==> src/rtl/lvl_states_manager_pkg.sv <==
// Shared definitions for the level-states manager: FSM encodings, the
// layout of one level-states BRAM word and the deepest usable level.
// Optional feature macro: LSM_CLEAR_ON_ROLLBACK_EN (see lvl_states_manager.sv).
package lvl_states_manager_pkg;

   // FSM state encodings
   localparam logic [1:0] ST_IDLE  = 2'd0;
   localparam logic [1:0] ST_PUSH  = 2'd1;
   localparam logic [1:0] ST_CLEAR = 2'd2;
   localparam logic [1:0] ST_DONE  = 2'd3;

   // Level-states word: has_bkt flag at bit 0, bin id in the bits above it
   localparam int unsigned LS_HAS_BKT_BIT = 0;
   localparam int unsigned LS_BIN_LSB     = 1;

   // Level L lives at BRAM address L, so the top address is the deepest level
   function automatic int unsigned calc_max_lvl(input int unsigned addr_w);
      return (32'd1 << addr_w) - 32'd1;
   endfunction

endpackage

==> src/rtl/lvl_clear_walker.sv <==
// Descending address counter used to sweep level-states entries during a
// rollback clear.
// Ports:
//   clk, rst     clock, asynchronous active-low reset
//   start        load first_addr and count
//   step         move to the next lower address, consuming one count
//   first_addr   address presented after start
//   count        number of steps still available after start
//   addr         current address (registered)
//   done_c       no steps left (combinational)
module lvl_clear_walker
   import lvl_states_manager_pkg::*;
#(
   parameter int unsigned ADDR_W = 9,
   parameter int unsigned CNT_W  = 16
) (
   input  logic              clk,
   input  logic              rst,
   input  logic              start,
   input  logic              step,
   input  logic [ADDR_W-1:0] first_addr,
   input  logic [CNT_W-1:0]  count,
   output logic [ADDR_W-1:0] addr,
   output logic              done_c
);

   logic [CNT_W-1:0] rem_q;

   // Address and remaining-count registers
   always_ff @(posedge clk or negedge rst) begin
      if (!rst) begin
         addr  <= '0;
         rem_q <= '0;
      end else if (start) begin
         addr  <= first_addr;
         rem_q <= count;
      end else if (step) begin
         addr  <= addr - ADDR_W'(1);
         rem_q <= rem_q - CNT_W'(1);
      end
   end

   assign done_c = (rem_q == '0);

endmodule

==> src/rtl/lvl_states_manager.sv <==
// Write side of the level-states BRAM: records a {bin, has_bkt} word for each
// new decision level and rewinds the decision level on rollback.
// Build option: LSM_CLEAR_ON_ROLLBACK_EN defined -> rollback zeroes every
// entry above the target level (CLEAR state); undefined -> lazy rollback,
// stale entries are simply overwritten by later pushes.
// Ports:
//   clk, rst                      clock, asynchronous active-low reset
//   start_push, push_bin_i        one-cycle push request and deciding bin
//   start_rollback, bkt_lvl_i     one-cycle rollback request and target level
//   apply_o                       block owns the BRAM write port
//   done_o                        one-cycle completion pulse
//   cur_lvl_o                     current decision level (0 = none)
//   overflow_o                    sticky, push attempted at the deepest level
//   ram_we_ls_o/waddr/wdata       BRAM write port
module lvl_states_manager
   import lvl_states_manager_pkg::*;
#(
   parameter int unsigned WIDTH_LVL             = 16,
   parameter int unsigned WIDTH_BIN_ID          = 10,
   parameter int unsigned WIDTH_LVL_STATES      = 11,
   parameter int unsigned ADDR_WIDTH_LVL_STATES = 9
) (
   input  logic                             clk,
   input  logic                             rst,
   input  logic                             start_push,
   input  logic [WIDTH_BIN_ID-1:0]          push_bin_i,
   input  logic                             start_rollback,
   input  logic [WIDTH_LVL-1:0]             bkt_lvl_i,
   output logic                             apply_o,
   output logic                             done_o,
   output logic [WIDTH_LVL-1:0]             cur_lvl_o,
   output logic                             overflow_o,
   output logic                             ram_we_ls_o,
   output logic [ADDR_WIDTH_LVL_STATES-1:0] ram_waddr_ls_o,
   output logic [WIDTH_LVL_STATES-1:0]      ram_wdata_ls_o
);

   localparam logic [WIDTH_LVL-1:0] MAX_LVL =
      WIDTH_LVL'(calc_max_lvl(ADDR_WIDTH_LVL_STATES));

   logic [1:0]                       state_q, state_nxt;
   logic [WIDTH_LVL-1:0]             cur_lvl_nxt;
   logic                             ovf_nxt;
   logic                             we_nxt;
   logic [ADDR_WIDTH_LVL_STATES-1:0] waddr_nxt;
   logic [WIDTH_LVL_STATES-1:0]      wdata_nxt;
   logic                             roll_n_zero_c;
   logic [WIDTH_LVL-1:0]             roll_lvl_c;

   // Nothing to unwind when the target is at or above the current level
   assign roll_n_zero_c = (bkt_lvl_i >= cur_lvl_o);
   assign roll_lvl_c    = roll_n_zero_c ? cur_lvl_o : bkt_lvl_i;

`ifdef LSM_CLEAR_ON_ROLLBACK_EN
   logic [WIDTH_LVL-1:0]             bkt_q;
   logic                             walk_start, walk_step, walk_done_c;
   logic [ADDR_WIDTH_LVL_STATES-1:0] walk_addr;
   logic [ADDR_WIDTH_LVL_STATES-1:0] walk_first_c;
   logic [WIDTH_LVL-1:0]             walk_count_c;

   // The FSM issues the first clear (address cur_lvl) itself on the start
   // cycle; the walker is loaded with the remaining N-1 addresses below it.
   assign walk_first_c = ADDR_WIDTH_LVL_STATES'(cur_lvl_o - WIDTH_LVL'(1));
   assign walk_count_c = cur_lvl_o - bkt_lvl_i - WIDTH_LVL'(1);

   lvl_clear_walker #(
      .ADDR_W (ADDR_WIDTH_LVL_STATES),
      .CNT_W  (WIDTH_LVL)
   ) u_clear_walker (
      .clk        (clk),
      .rst        (rst),
      .start      (walk_start),
      .step       (walk_step),
      .first_addr (walk_first_c),
      .count      (walk_count_c),
      .addr       (walk_addr),
      .done_c     (walk_done_c)
   );
`endif

   // State register
   always_ff @(posedge clk or negedge rst) begin
      if (!rst) begin
         state_q <= ST_IDLE;
      end else begin
         state_q <= state_nxt;
      end
   end

   // Next state and next values of the registered outputs
   always_comb begin
      state_nxt   = state_q;
      cur_lvl_nxt = cur_lvl_o;
      ovf_nxt     = overflow_o;
      we_nxt      = 1'b0;
      waddr_nxt   = '0;
      wdata_nxt   = '0;
`ifdef LSM_CLEAR_ON_ROLLBACK_EN
      walk_start  = 1'b0;
      walk_step   = 1'b0;
`endif
      case (state_q)
         ST_IDLE: begin
            // Rollback has priority over a simultaneous push
            if (start_rollback) begin
               state_nxt   = ST_DONE;
               cur_lvl_nxt = roll_lvl_c;
`ifdef LSM_CLEAR_ON_ROLLBACK_EN
               if (!roll_n_zero_c) begin
                  state_nxt   = ST_CLEAR;
                  cur_lvl_nxt = cur_lvl_o;
                  walk_start  = 1'b1;
                  we_nxt      = 1'b1;
                  waddr_nxt   = ADDR_WIDTH_LVL_STATES'(cur_lvl_o);
               end
`endif
            end else if (start_push) begin
               state_nxt = ST_PUSH;
               if (cur_lvl_o == MAX_LVL) begin
                  ovf_nxt = 1'b1;
               end else begin
                  cur_lvl_nxt = cur_lvl_o + WIDTH_LVL'(1);
                  we_nxt      = 1'b1;
                  waddr_nxt   = ADDR_WIDTH_LVL_STATES'(cur_lvl_o + WIDTH_LVL'(1));
                  wdata_nxt[WIDTH_LVL_STATES-1:LS_BIN_LSB] = push_bin_i;
                  wdata_nxt[LS_HAS_BKT_BIT]                = 1'b0;
               end
            end
         end
         ST_PUSH: begin
            state_nxt = ST_DONE;
         end
`ifdef LSM_CLEAR_ON_ROLLBACK_EN
         ST_CLEAR: begin
            if (walk_done_c) begin
               state_nxt   = ST_DONE;
               cur_lvl_nxt = bkt_q;
            end else begin
               walk_step = 1'b1;
               we_nxt    = 1'b1;
               waddr_nxt = walk_addr;
            end
         end
`endif
         ST_DONE: begin
            state_nxt = ST_IDLE;
         end
         default: begin
            state_nxt = ST_IDLE;
         end
      endcase
   end

   // Registered outputs
   always_ff @(posedge clk or negedge rst) begin
      if (!rst) begin
         apply_o        <= 1'b0;
         done_o         <= 1'b0;
         cur_lvl_o      <= '0;
         overflow_o     <= 1'b0;
         ram_we_ls_o    <= 1'b0;
         ram_waddr_ls_o <= '0;
         ram_wdata_ls_o <= '0;
      end else begin
         apply_o        <= (state_nxt != ST_IDLE);
         done_o         <= (state_nxt == ST_DONE);
         cur_lvl_o      <= cur_lvl_nxt;
         overflow_o     <= ovf_nxt;
         ram_we_ls_o    <= we_nxt;
         ram_waddr_ls_o <= waddr_nxt;
         ram_wdata_ls_o <= wdata_nxt;
      end
   end

`ifdef LSM_CLEAR_ON_ROLLBACK_EN
   // Rollback target, held for the end of the clear sweep
   always_ff @(posedge clk or negedge rst) begin
      if (!rst) begin
         bkt_q <= '0;
      end else if (walk_start) begin
         bkt_q <= bkt_lvl_i;
      end
   end
`endif

endmodule

==> config.mk <==
export PLATFORM = asap7
export DESIGN_NAME = lvl_states_manager
export DESIGN_NICKNAME = d
export VERILOG_FILES = /design/src/rtl/lvl_states_manager_pkg.sv /design/src/rtl/lvl_clear_walker.sv /design/src/rtl/lvl_states_manager.sv
export SDC_FILE = /design/constraint.sdc
export NUM_CORES = 1
export LEC_CHECK = 0
export ABC_CLOCK_PERIOD_IN_PS = 650
export BUFFER_PORTS_ARGS = -buffer_cell BUFx2_ASAP7_75t_R
export CORE_MARGIN = 0.75
export CORE_UTILIZATION = 30
export CORNER = WC
export DETAILED_ROUTE_END_ITERATION = 16
export PLACE_DENSITY = 0.62
export SYNTH_ARGS = -nofsm -noshare
export SYNTH_HDL_FRONTEND = slang
export SYNTH_SLANG_ARGS = --single-unit
==> constraint.sdc <==
# times in ps, capacitances in fF
create_clock -name clk -period 650 [get_ports clk]
set_input_delay 97.5 -clock clk [delete_from_list [all_inputs] [get_ports clk]]
set_output_delay 97.5 -clock clk [all_outputs]
set_load 3 [all_outputs]
======== Yosys cells after proc, flatten, opt, wreduce, memory -nomap -nowiden ========
Cells that the tools add are included.
word-level totals
  memories kept ........................... 0
  bits in latches ......................... 0
  input port bits ......................... 30
  flip-flop bits (word level) ............. 42
  memory bits (writable) .................. 0
  memory bits (read-only) ................. 0
  output and inout bits ................... 40
cells by class
  multipliers ............................. 0
  $lt $le $gt $ge ......................... 1
  equality and inequality tests ........... 5
  divide/modulo/power cells ............... 0
  muxes and demuxes ....................... 19
  bitwise operators ....................... 1
  $add $sub $neg .......................... 1
  shift operators ......................... 0
  reduce and logical (&&, ||, !) cells .... 5
operators by type and width
  cell                   count
  $mux 16                4
  $mux 11                4
  $mux 9                 4
  $add 16x1->16 const B  1
  $eq 16x9->1 const B    1
  $ge 16x16->1           1
  $reduce_and 4->1       2
  $mux 1                 4
  $mux 2                 2
  $ne 2x2->1 const B     2
  $pmux 2 s2             1
  $reduce_bool 2->1      2
  $eq 2x1->1 const B     1
  $eq 2x2->1 const B     1
  $logic_not 2->1        1
  $not 1->1              1

======== Longest topological paths before layout ========
Gate-level depths: netlist of run 1.
  depth in word-level cells ............... 5
  depth in mapped cells ................... 11
  depth with buffers taken out ............ 7

======== Least setup slack after synthesis of run 1 ========
No wires, ideal clock.
  path kind ............................... register -> register
  from .................................... register cur_lvl_o[1]
  to ...................................... register cur_lvl_o[8]
  period minus slack after synthesis ...... 608.1 ps
  data arrival time ....................... 594.3 ps
  path buffers ............................ 4
  stages on the path, launching flop included .. 12
  data required time ...................... 636.2 ps
  slack ................................... 41.9 ps
  setup time .............................. 13.8 ps
  path through ............................ DFFASRHQNx1 -> BUFx4f -> OR5x1 -> BUFx3 -> OR4x1 -> BUFx3 -> OA31x2 -> OR2x6 -> AND3x2 -> BUFx6f -> AO22x1 -> AO222x2
on the way
  longest elaborated chain between the ends .. 4
  elaborated cells on any way between the ends .. 9
RTL lines
  element                 RTL line                   text
  start, declared         lvl_states_manager.sv:31   output logic [WIDTH_LVL-1:0] cur_lvl_o,
  start signal, assigned  lvl_states_manager.sv:167  cur_lvl_o <= cur_lvl_nxt;
  $add 16x1->16           n/a
  $mux 16                 lvl_states_manager.sv:119  if (cur_lvl_o == MAX_LVL) begin
  $mux 16                 lvl_states_manager.sv:117  end else if (start_push) begin
  $mux 16                 lvl_states_manager.sv:105  if (start_rollback) begin
Parallel ways exist; a longest one is shown, timed or not. The select of a mux whose other input is x is not followed.
A chain may end at the register's enable or synchronous reset.

======== Final worst setup path of run 1 ========
  from .................................... register cur_lvl_o[2]
  to ...................................... register cur_lvl_o[13]
The elaborated chain is that of the path after synthesis.

==> results.cfg, run 1 <==
[outcome]
outcome = finished clean

[synth]
synthTopCellsByCount = 44 x INVx1, 39 x DFFASRHQNx1, 23 x AND3x1
yosys.area_share.simple = 0.206
yosys.area.top_type = DFFASRHQNx1
synth_xor_area_frac = 0.0307
ys_seq_area_frac = 0.404
synth.top_cell.area_share = 0.404
mappedNetlistArea_um2 = 36.6
yosys_register_bits = 39
yosysWarnings = 1
synthTopCellsByArea = DFFASRHQNx1 40%, AO22x1 6.8%, AND3x1 5.5%
ys_async_sr_fraction = 1.00
synth_comb_area_leader = compound AO/OA/AOI/OAI gates
yosysUniqueCellTypes = 38
synth-adder-area-share = 0.00359
yosysMostFrequentCell = INVx1
synthCells = 267
synth_area_per_cell_um2 = 0.137
synth_top_flop_cell = DFFASRHQNx1
synth_compound_area_frac = 0.254

[placed_design]
place_inst = 439
place.gp.congestion = 0.569
placed_area_um2 = 44.4
dpl.hpwl_um = 641
pre_cts_ws_ps = 76.2
port_buffers = 68

[hold_path]
min_path_type = in -> reg
holdCritStartpoint = push_bin_i[2]

[drt]
dr_wl_m4_um = 91
vias_per_cell = 6.59
postRouteAntennaNets = 0
m2Wirelength_um = 349
drc = 0
wirelength_um = 857
drtIter0Drc = 94
wl_per_cell_um = 1.92
dr.pass1.iters = 4
wl_m3_um = 391
vias = 2945

[power]
ir_worst_vdd_mv = 1.89
power.density_mw_per_mm2 = 6340
leakagePower_nw = 409
p_total_uw = 287

[floorplan]
initial_core_util = 0.307
rows = 40
fp.coreArea_um2 = 119
dieHeight_um = 12.5
die_area_um2 = 157
io_pins = 70
die_w_um = 12.5

[clock_tree]
clk_latency_ps = 81
cts_resized = 0
numClockSinks = 39
cts_tree = built
post-cts-setup-buffers = 0
htreeDepth = 2
clock-root-buffer = BUFx4
hold_buffers = 0
clkTransAtPathRegs_ps = 36
clockBufferDepth = 2
cts_inserted_buffers = 5

[global_route]
gr-total-overflow = 0
grt.total_usage = 0.0663
grt_max_degree = 29
grt_pass1_vias = 2747
grt_first_pass_wirelength_mm = 1.37

[timing]
period_share = 0.897
maxSlewViolCount = 0
whs_ps = 35.3
finalHoldViolCount = 0
finalSetupViolations = 0
clock_skew_ps = 4.79
max_slew_margin = 0.375
setup-tns-final_ps = 0
clock.fmax_mhz = 1710
tightestPinTransition_ps = 200
fin_ws_ps = 66.9
finalWorstPathRequiredPeriod_ps = 583
rsz0062_at_grt = false

[setup_path]
r2r_start = cur_lvl_o[2]
endpoint_kind = flop
crit_fanout = 17
crit_required_ps = 726
cp-startpoint = cur_lvl_o[2]
crit_type = reg -> reg
r2r_slack_ps = 67
cp.arrival_ps = 659
critPathLaunchType = flop

[final_layout]
final_cell_count_no_fill = 447
regArea_um2 = 14.8
fillers = 617
final_nets = 396
stdcell_area_um2 = 45.2
area_delta_synth_final_pct = 23.6
drive_gt1_frac = 0.343
multi_input_area_um2 = 18.1
fin_util = 0.380
num_antenna_cells = 0

[flow_run]
cap_viol_max_count = 0
==> where the power goes <==
part | leakage (nW) | switching, mW | internal [mW]
sequential | 85.5 | 0.0223 | 0.0685
clock | 14.9 | 0.0192 | 0.0177
combinational | 309 | 0.0827 | 0.0761
total | 409 | 0.124 | 0.162
==> flip-flops by register name (all words and copies together), names as in the netlist <==
signal / cells
apply_o: 1
cur_lvl_o: 16
done_o: 1
overflow_o: 1
ram_waddr_ls_o: 9
ram_wdata_ls_o: 10
ram_we_ls_o: 1
==> worst max-delay path, stage by stage, from the launching register on <==
cell	delay, ps
DFFASRHQNx1	125
OR5x1	80
OR4x1	70
OA31x2	70
NOR2x1	108
OR3x1	55
AOI21x1	14
AO221x1	51
==> layout make-up <==
| type | count | area share |
|---|---|---|
| clock inverter | 1 | 0.00193 |
| timing repair buffer | 75 | 0.121 |
| multi-input combinational | 161 | 0.400 |
| tie | 40 | 0.0387 |
| tap | 80 | 0.0516 |
| clock buffer | 7 | 0.0174 |
| inverter | 44 | 0.0426 |
| sequential | 39 | 0.327 |
==> metal layers <==
layer  GRT usage  part of all wire
M2         0.161              0.41
M3         0.125              0.46
M4        0.0218              0.11
M5        0.0167             0.030
M6             0                 0
M7             0                 0
==> worst paths after layout <==
| check | end | cells after the start |
|---|---|---|
| worst max-delay path | cur_lvl_o[13] | 7 |
| worst min-delay path | ram_wdata_ls_o[3] | 2 |
| worst max register to register | cur_lvl_o[13] | 7 |
| worst min register to register | overflow_o | 1 |
| max in group asynchronous | apply_o | 2 |
| min in group asynchronous | ram_wdata_ls_o[3] | 1 |
==> cells by family (layout without fill, tap and decap cells) <==
group,Yosys count,in the layout
AO/OA/AOI/OAI,71,71
XOR/XNOR,7,7
buffers and inverters,65,127
flip-flops,39,39
AND/OR/NAND/NOR,82,82
adder cells (fa/ha/maj),1,1
other,2,40
==> cells in the final DEF (no fill, tap or decap), types with 3 or more instances in the layout <==
cell type,synthesis,layout
BUFx2,16,76
INVx1,44,44
DFFASRHQNx1,39,39
TIEHIx1,1,39
AND3x1,23,23
AO22x1,19,19
NAND2x1,15,15
AO21x1,12,12
NOR2x1,8,8
AND2x2,7,7
OR3x1,7,7
XOR2x2,7,7
AO221x1,7,7
OR4x1,6,6
OR2x2,6,6
OA211x2,6,6
AO222x2,5,5
BUFx4,0,5
OA21x2,4,4
OR5x1,3,3
AND4x1,3,3
OAI21x1,3,3
AOI21x1,3,3
Power figures use the tool's default switching activity.
==> inputs of run 2 (changes only) <==
--- a/config.mk
+++ b/config.mk
@@ -6,12 +6,13 @@
 export NUM_CORES = 1
 export LEC_CHECK = 0
 export ABC_CLOCK_PERIOD_IN_PS = 650
-export BUFFER_PORTS_ARGS = -buffer_cell BUFx2_ASAP7_75t_R
+export CAP_MARGIN = 20
 export CORE_MARGIN = 0.75
 export CORE_UTILIZATION = 30
 export CORNER = WC
 export DETAILED_ROUTE_END_ITERATION = 16
-export PLACE_DENSITY = 0.62
+export DONT_BUFFER_PORTS = 1
+export PLACE_DENSITY = 0.57
 export SYNTH_ARGS = -nofsm -noshare
 export SYNTH_HDL_FRONTEND = slang
 export SYNTH_SLANG_ARGS = --single-unit
==> run 2 against run 1 <==
Against the previous run:
- wire length down 0.12%
- final cell count is 13% lower
- via count decreased by 9.5%
- clock skew increased by 1.5 ps
- critical path type unchanged
- power down 6.1%
- maximum frequency grew 1.3%
- cell area fell by 9.3%
==> results.cfg, run 2 (synthesis gave the netlist of run 1 again) <==
[timing]
max_slew_margin = 0.357
maxSlewViolCount = 0
finalSetupViolations = 0
clock_skew_ps = 6.27
finalHoldViolCount = 0
clock.fmax_mhz = 1740
setup-tns-final_ps = 0
finalWorstPathRequiredPeriod_ps = 575
tightestPinTransition_ps = 206
period_share = 0.885
rsz0062_at_grt = false
whs_ps = 3.22
fin_ws_ps = 74.6

[floorplan]
fp.coreArea_um2 = 119
die_w_um = 12.5
initial_core_util = 0.307
dieHeight_um = 12.5
io_pins = 70
die_area_um2 = 157
rows = 40

[setup_path]
r2r-end = cur_lvl_o[7]
endpoint_kind = flop
cp.arrival_ps = 654
crit_type = reg -> reg
slowest_delay_ps = 128
cp_slowest_cell = DFFASRHQNx1
critPathLaunchType = flop
cp_cell_sequence = OR5x1 -> OR4x1 -> OA31x2 -> BUFx2 -> AND2x2 -> AND5x1 -> AO221x1
r2r_slack_ps = 75
cp_top_family = simple AND/OR/NAND/NOR gates
path_buf_inv = 1
worst-r2r-cell-count = 7
r2r_start = cur_lvl_o[2]
crit_fanout = 18
crit_required_ps = 728

[final_layout]
final_nets = 338
top_register = cur_lvl_o
drive_gt1_frac = 0.220
multi_input_area_um2 = 18.1
largest_register_ffs = 16
fillers = 579
num_antenna_cells = 0
regArea_um2 = 14.8
largestRegisters = cur_lvl_o (16), ram_wdata_ls_o (10), ram_waddr_ls_o (9)
final_cell_mix = 44 x INVx1, 39 x DFFASRHQNx1, 39 x TIEHIx1, 23 x AND3x1, 19 x AO22x1
area_delta_synth_final_pct = 12.1
layout_commonest_cell = INVx1

[placed_design]
dpl.hpwl_um = 625
port_buffers = 0
place.gp.congestion = 0.528
pre_cts_ws_ps = 82.0

[clock_tree]
numClockSinks = 39
clk_latency_ps = 84
clockBufferDepth = 2
clock-root-buffer = BUFx4
post-cts-setup-buffers = 0
clkTransAtPathRegs_ps = 41
htreeDepth = 2
cts_inserted_buffers = 5
cts_tree = built
hold_buffers = 1

[drt]
wl_per_cell_um = 2.20
postRouteAntennaNets = 0
drc = 0
dr.pass1.iters = 4
vias_per_cell = 6.85
drtIter0Drc = 75
wirelength_um = 856
vias = 2665

[global_route]
gr-total-overflow = 0
grt_max_degree = 40
grt.total_usage = 0.0650
grt_first_pass_wirelength_mm = 1.31
grt_pass1_vias = 2377

[hold_path]
hold_depth = 1
holdCritStartpoint = push_bin_i[0]
min_path_type = in -> reg
holdPathEnd = ram_wdata_ls_o[1]

[power]
power.density_mw_per_mm2 = 6570
leakagePower_nw = 331
ir_worst_vdd_mv = 1.83

[outcome]
outcome = finished clean

[flow_run]
cap_viol_max_count = 0
run 2: cell count changes in the layout (fill, tap and decap cells not counted), sizes merged:
cell,change
BUF,-60
INV,+2
run 2: cell type report:
class,instances,area share
Clock buffer,5,0.0124
Clock inverter,3,0.00711
Inverter,44,0.0469
Multi-Input combinational cell,161,0.441
Sequential cell,39,0.361
Tap cell,80,0.0569
Tie cell,40,0.0427
Timing Repair Buffer,17,0.0320
run 2: how the worst max path moves through the flow:
stage,slack (ps),depth (start not counted),end,from
3_3_place_gp,92,7,cur_lvl_o[7],cur_lvl_o[2]
3_5_place_dp,82,7,cur_lvl_o[7],cur_lvl_o[2]
4_1_cts,76,7,cur_lvl_o[7],cur_lvl_o[2]
2_1_floorplan,42,11,cur_lvl_o[8],cur_lvl_o[1]
6_report,75,7,cur_lvl_o[7],cur_lvl_o[2]
5_1_grt,56,7,cur_lvl_o[7],cur_lvl_o[2]
run 2: power breakdown:
part	internal [mW]	total, mW	switching, mW
clock network	0.0131	0.0346	0.0214
registers	0.0684	0.0907	0.0222
logic	0.0648	0.144	0.0791
run 2: metrics by stage:
step                      instances  total power [mW]  instance area, µm²   util
final                           389             0.269                41.0  0.345
after global routing            389             0.281                41.0  0.345
after CTS                       382             0.270                40.5  0.340
after detailed placement        373             0.234                39.5  0.332
after global placement          373             0.232                39.5  0.332
after floorplan                 305             0.222                38.2      -
run 2: per-layer routing:
| metal | part of all wire | track usage | wire length (µm) | vias to the layer above |
|---|---|---|---|---|
| M1 | - | - | - | 982 |
| M2 | 0.40 | 0.147 | 345 | 1479 |
| M3 | 0.46 | 0.122 | 392 | 170 |
| M4 | 0.11 | 0.0332 | 90 | 34 |
| M5 | 0.032 | 0.0174 | 27 | 0 |
| M6 | 0 | 0 | 0 | 0 |
| M7 | 0 | 0 | 0 | - |
==> inputs of run 3 (changes only) <==
--- a/config.mk
+++ b/config.mk
@@ -5,6 +5,7 @@
 export SDC_FILE = /design/constraint.sdc
 export NUM_CORES = 1
 export LEC_CHECK = 0
+export ABC_AREA = 1
 export ABC_CLOCK_PERIOD_IN_PS = 650
 export CAP_MARGIN = 20
 export CORE_MARGIN = 0.75
==> run 3 against run 2 <==
Against the previous run:
- hold slack better by 9.3 ps
- sequential share of layout area is 1.6 points lower
- wire length is 8.8% lower
- utilization is 0.16 points lower
- power decreased by 0.21%
- synthesized area rose by 5.5%
- largest power group unchanged
- critical endpoint is now cur_lvl_o[12]
- critical path depth increased by 3
- final cell count increased by 5.1%
- critical path type unchanged
- clock skew decreased by 1.3 ps
- register-to-register slack about the same
- highest routed layer unchanged
- global-route usage is 0.38 points lower
- via count down 7.7%
==> results.cfg, run 3 <==
[final_layout]
multi_input_area_um2 = 19.9
final_nets = 356
top_register = cur_lvl_o
final_cell_mix = 53 x INVx1, 39 x OAI21x1, 39 x DFFASRHQNx1, 39 x TIEHIx1
layout_commonest_cell = INVx1
regArea_um2 = 14.8
largest_register_ffs = 16
fin_util = 0.343
stdcell_area_um2 = 42.9
drive_gt1_frac = 0.229
largestRegisters = cur_lvl_o (16), ram_wdata_ls_o (10), ram_waddr_ls_o (9)
area_delta_synth_final_pct = 11.0
fillers = 636
num_antenna_cells = 0

[setup_path]
cp_cell_sequence = NOR2x2 -> NAND3x2 -> NOR3x2 -> NAND2x2 -> NAND2x2 -> OA21x2 -> INVx5 -> NAND2x2 -> INVx1 -> AOI21x1
cp.arrival_ps = 631
crit_required_ps = 706
crit_type = reg -> reg
endpoint_kind = flop
slowest_delay_ps = 133
cp_common_cell = NAND2x2
cp_slowest_cell = DFFASRHQNx1
r2r_slack_ps = 75
crit_fanout = 15
critPathLaunchType = flop

[drt]
wirelength_um = 781
postRouteAntennaNets = 0
m2Wirelength_um = 267
drtIter0Drc = 70
vias = 2460
dr_wl_m4_um = 98
dr.pass1.iters = 3
wl_m3_um = 370
vias_per_cell = 6.01
drc = 0
wl_per_cell_um = 1.91

[global_route]
grt_pass1_vias = 2423
grt_first_pass_wirelength_mm = 1.27
gr-total-overflow = 0
grt.total_usage = 0.0611
grt_max_degree = 40

[placed_design]
port_buffers = 0
placed_area_um2 = 41.7
pre_cts_ws_ps = 71.7
place.gp.congestion = 0.525
dpl.hpwl_um = 615

[synth]
yosysWarnings = 1
yosys_register_bits = 39
synth.top_cell.area_share = 0.383
synthCells = 290
synth_area_per_cell_um2 = 0.133
yosysUniqueCellTypes = 34
yosysMostFrequentCell = INVx1
synth_top_flop_cell = DFFASRHQNx1
synthTopCellsByArea = DFFASRHQNx1 38%, OAI21x1 12%, INVx1 6.1%
yosys.area.top_type = DFFASRHQNx1
ys_seq_area_frac = 0.383
mappedNetlistArea_um2 = 38.6
ys_async_sr_fraction = 1.00
synthTopCellsByCount = 54 x INVx1, 39 x DFFASRHQNx1, 39 x OAI21x1

[timing]
finalHoldViolCount = 0
fin_ws_ps = 74.6
whs_ps = 12.5
maxSlewViolCount = 0
tightestPinTransition_ps = 186
max_slew_margin = 0.419
setup-tns-final_ps = 0
clock.fmax_mhz = 1740
clock_skew_ps = 4.96
finalWorstPathRequiredPeriod_ps = 575
period_share = 0.885
finalSetupViolations = 0
rsz0062_at_grt = false

[clock_tree]
clk_latency_ps = 81
clockBufferDepth = 2
clock-root-buffer = BUFx4
numClockSinks = 39
cts_inserted_buffers = 5
htreeDepth = 2
clkTransAtPathRegs_ps = 35
cts_tree = built

[power]
leakagePower_nw = 361
power.density_mw_per_mm2 = 6270
ir_worst_vdd_mv = 1.68

[outcome]
outcome = finished clean

[floorplan]
dieHeight_um = 12.8
fp.coreArea_um2 = 125
die_w_um = 12.8
die_area_um2 = 165
io_pins = 70
initial_core_util = 0.309
rows = 41

[flow_run]
cap_viol_max_count = 0

[hold_path]
min_path_type = in -> async
run 3: where the power goes:
| part | leakage, nW | total (mW) | internal [mW] | switching (mW) |
|---|---|---|---|---|
| Combinational | 263 | 0.146 | 0.0544 | 0.0911 |
| Clock | 16.9 | 0.0389 | 0.0204 | 0.0184 |
| Sequential | 81.5 | 0.0841 | 0.0636 | 0.0204 |
run 3: area by class of cell:
class / instances / area share
multi-input combinational: 179 / 0.465
clock inverter: 1 / 0.00170
tap: 82 / 0.0558
timing repair buffer: 3 / 0.00851
tie: 40 / 0.0408
clock buffer: 7 / 0.0208
inverter: 58 / 0.0626
sequential: 39 / 0.345
run 3: stage by stage:
step           power (mW)  cells
2_1_floorplan       0.221    328
3_3_place_gp        0.231    400
3_5_place_dp        0.232    400
4_1_cts             0.272    409
5_1_grt             0.283    409
6_report            0.269    409
run 3: cell families (layout without fill, tap and decap cells):
group	count (synthesis)	after routing	synth area share
AOI/OAI and AO/OA	78	78	0.229
xor gates and xnor gates	12	12	0.0498
adders and majority gates	4	4	0.0136
buffers and inverters	70	69	0.0989
DFF	39	39	0.383
other	2	40	0.00227
and+or+nand+nor	85	85	0.223
run 3: worst max-delay path, delay by kind of cell, from the launching register on:
family	cells	cell delay, ps
DFF	1	133
AOI/OAI and AO/OA	2	79
and+or+nand+nor	6	266
buffers and inverters	2	67
run 3: timing repair:
item                                   4_1_cts  5_1_grt
setup buffers                                0        0
endpoints found under the hold margin       39        0
setup endpoints to repair                    0        0
hold buffers                                 1        0
run 3: final timing paths:
| check | startpoint | depth (start not counted) | to |
|---|---|---|---|
| max in group asynchronous | rst | 1 | cur_lvl_o[3] |
| min reg2reg | overflow_o | 1 | overflow_o |
| max reg2reg | cur_lvl_o[1] | 10 | cur_lvl_o[12] |
| min | rst | 1 | apply_o |
| max | cur_lvl_o[1] | 10 | cur_lvl_o[12] |
| min in group clk | push_bin_i[3] | 1 | ram_wdata_ls_o[4] |
run 3: routing by layer:
layer | track usage | part of all wire
M2 | 0.124 | 0.34
M3 | 0.120 | 0.47
M4 | 0.0350 | 0.13
M5 | 0.0223 | 0.055
M6 | 0 | 0
M7 | 0 | 0
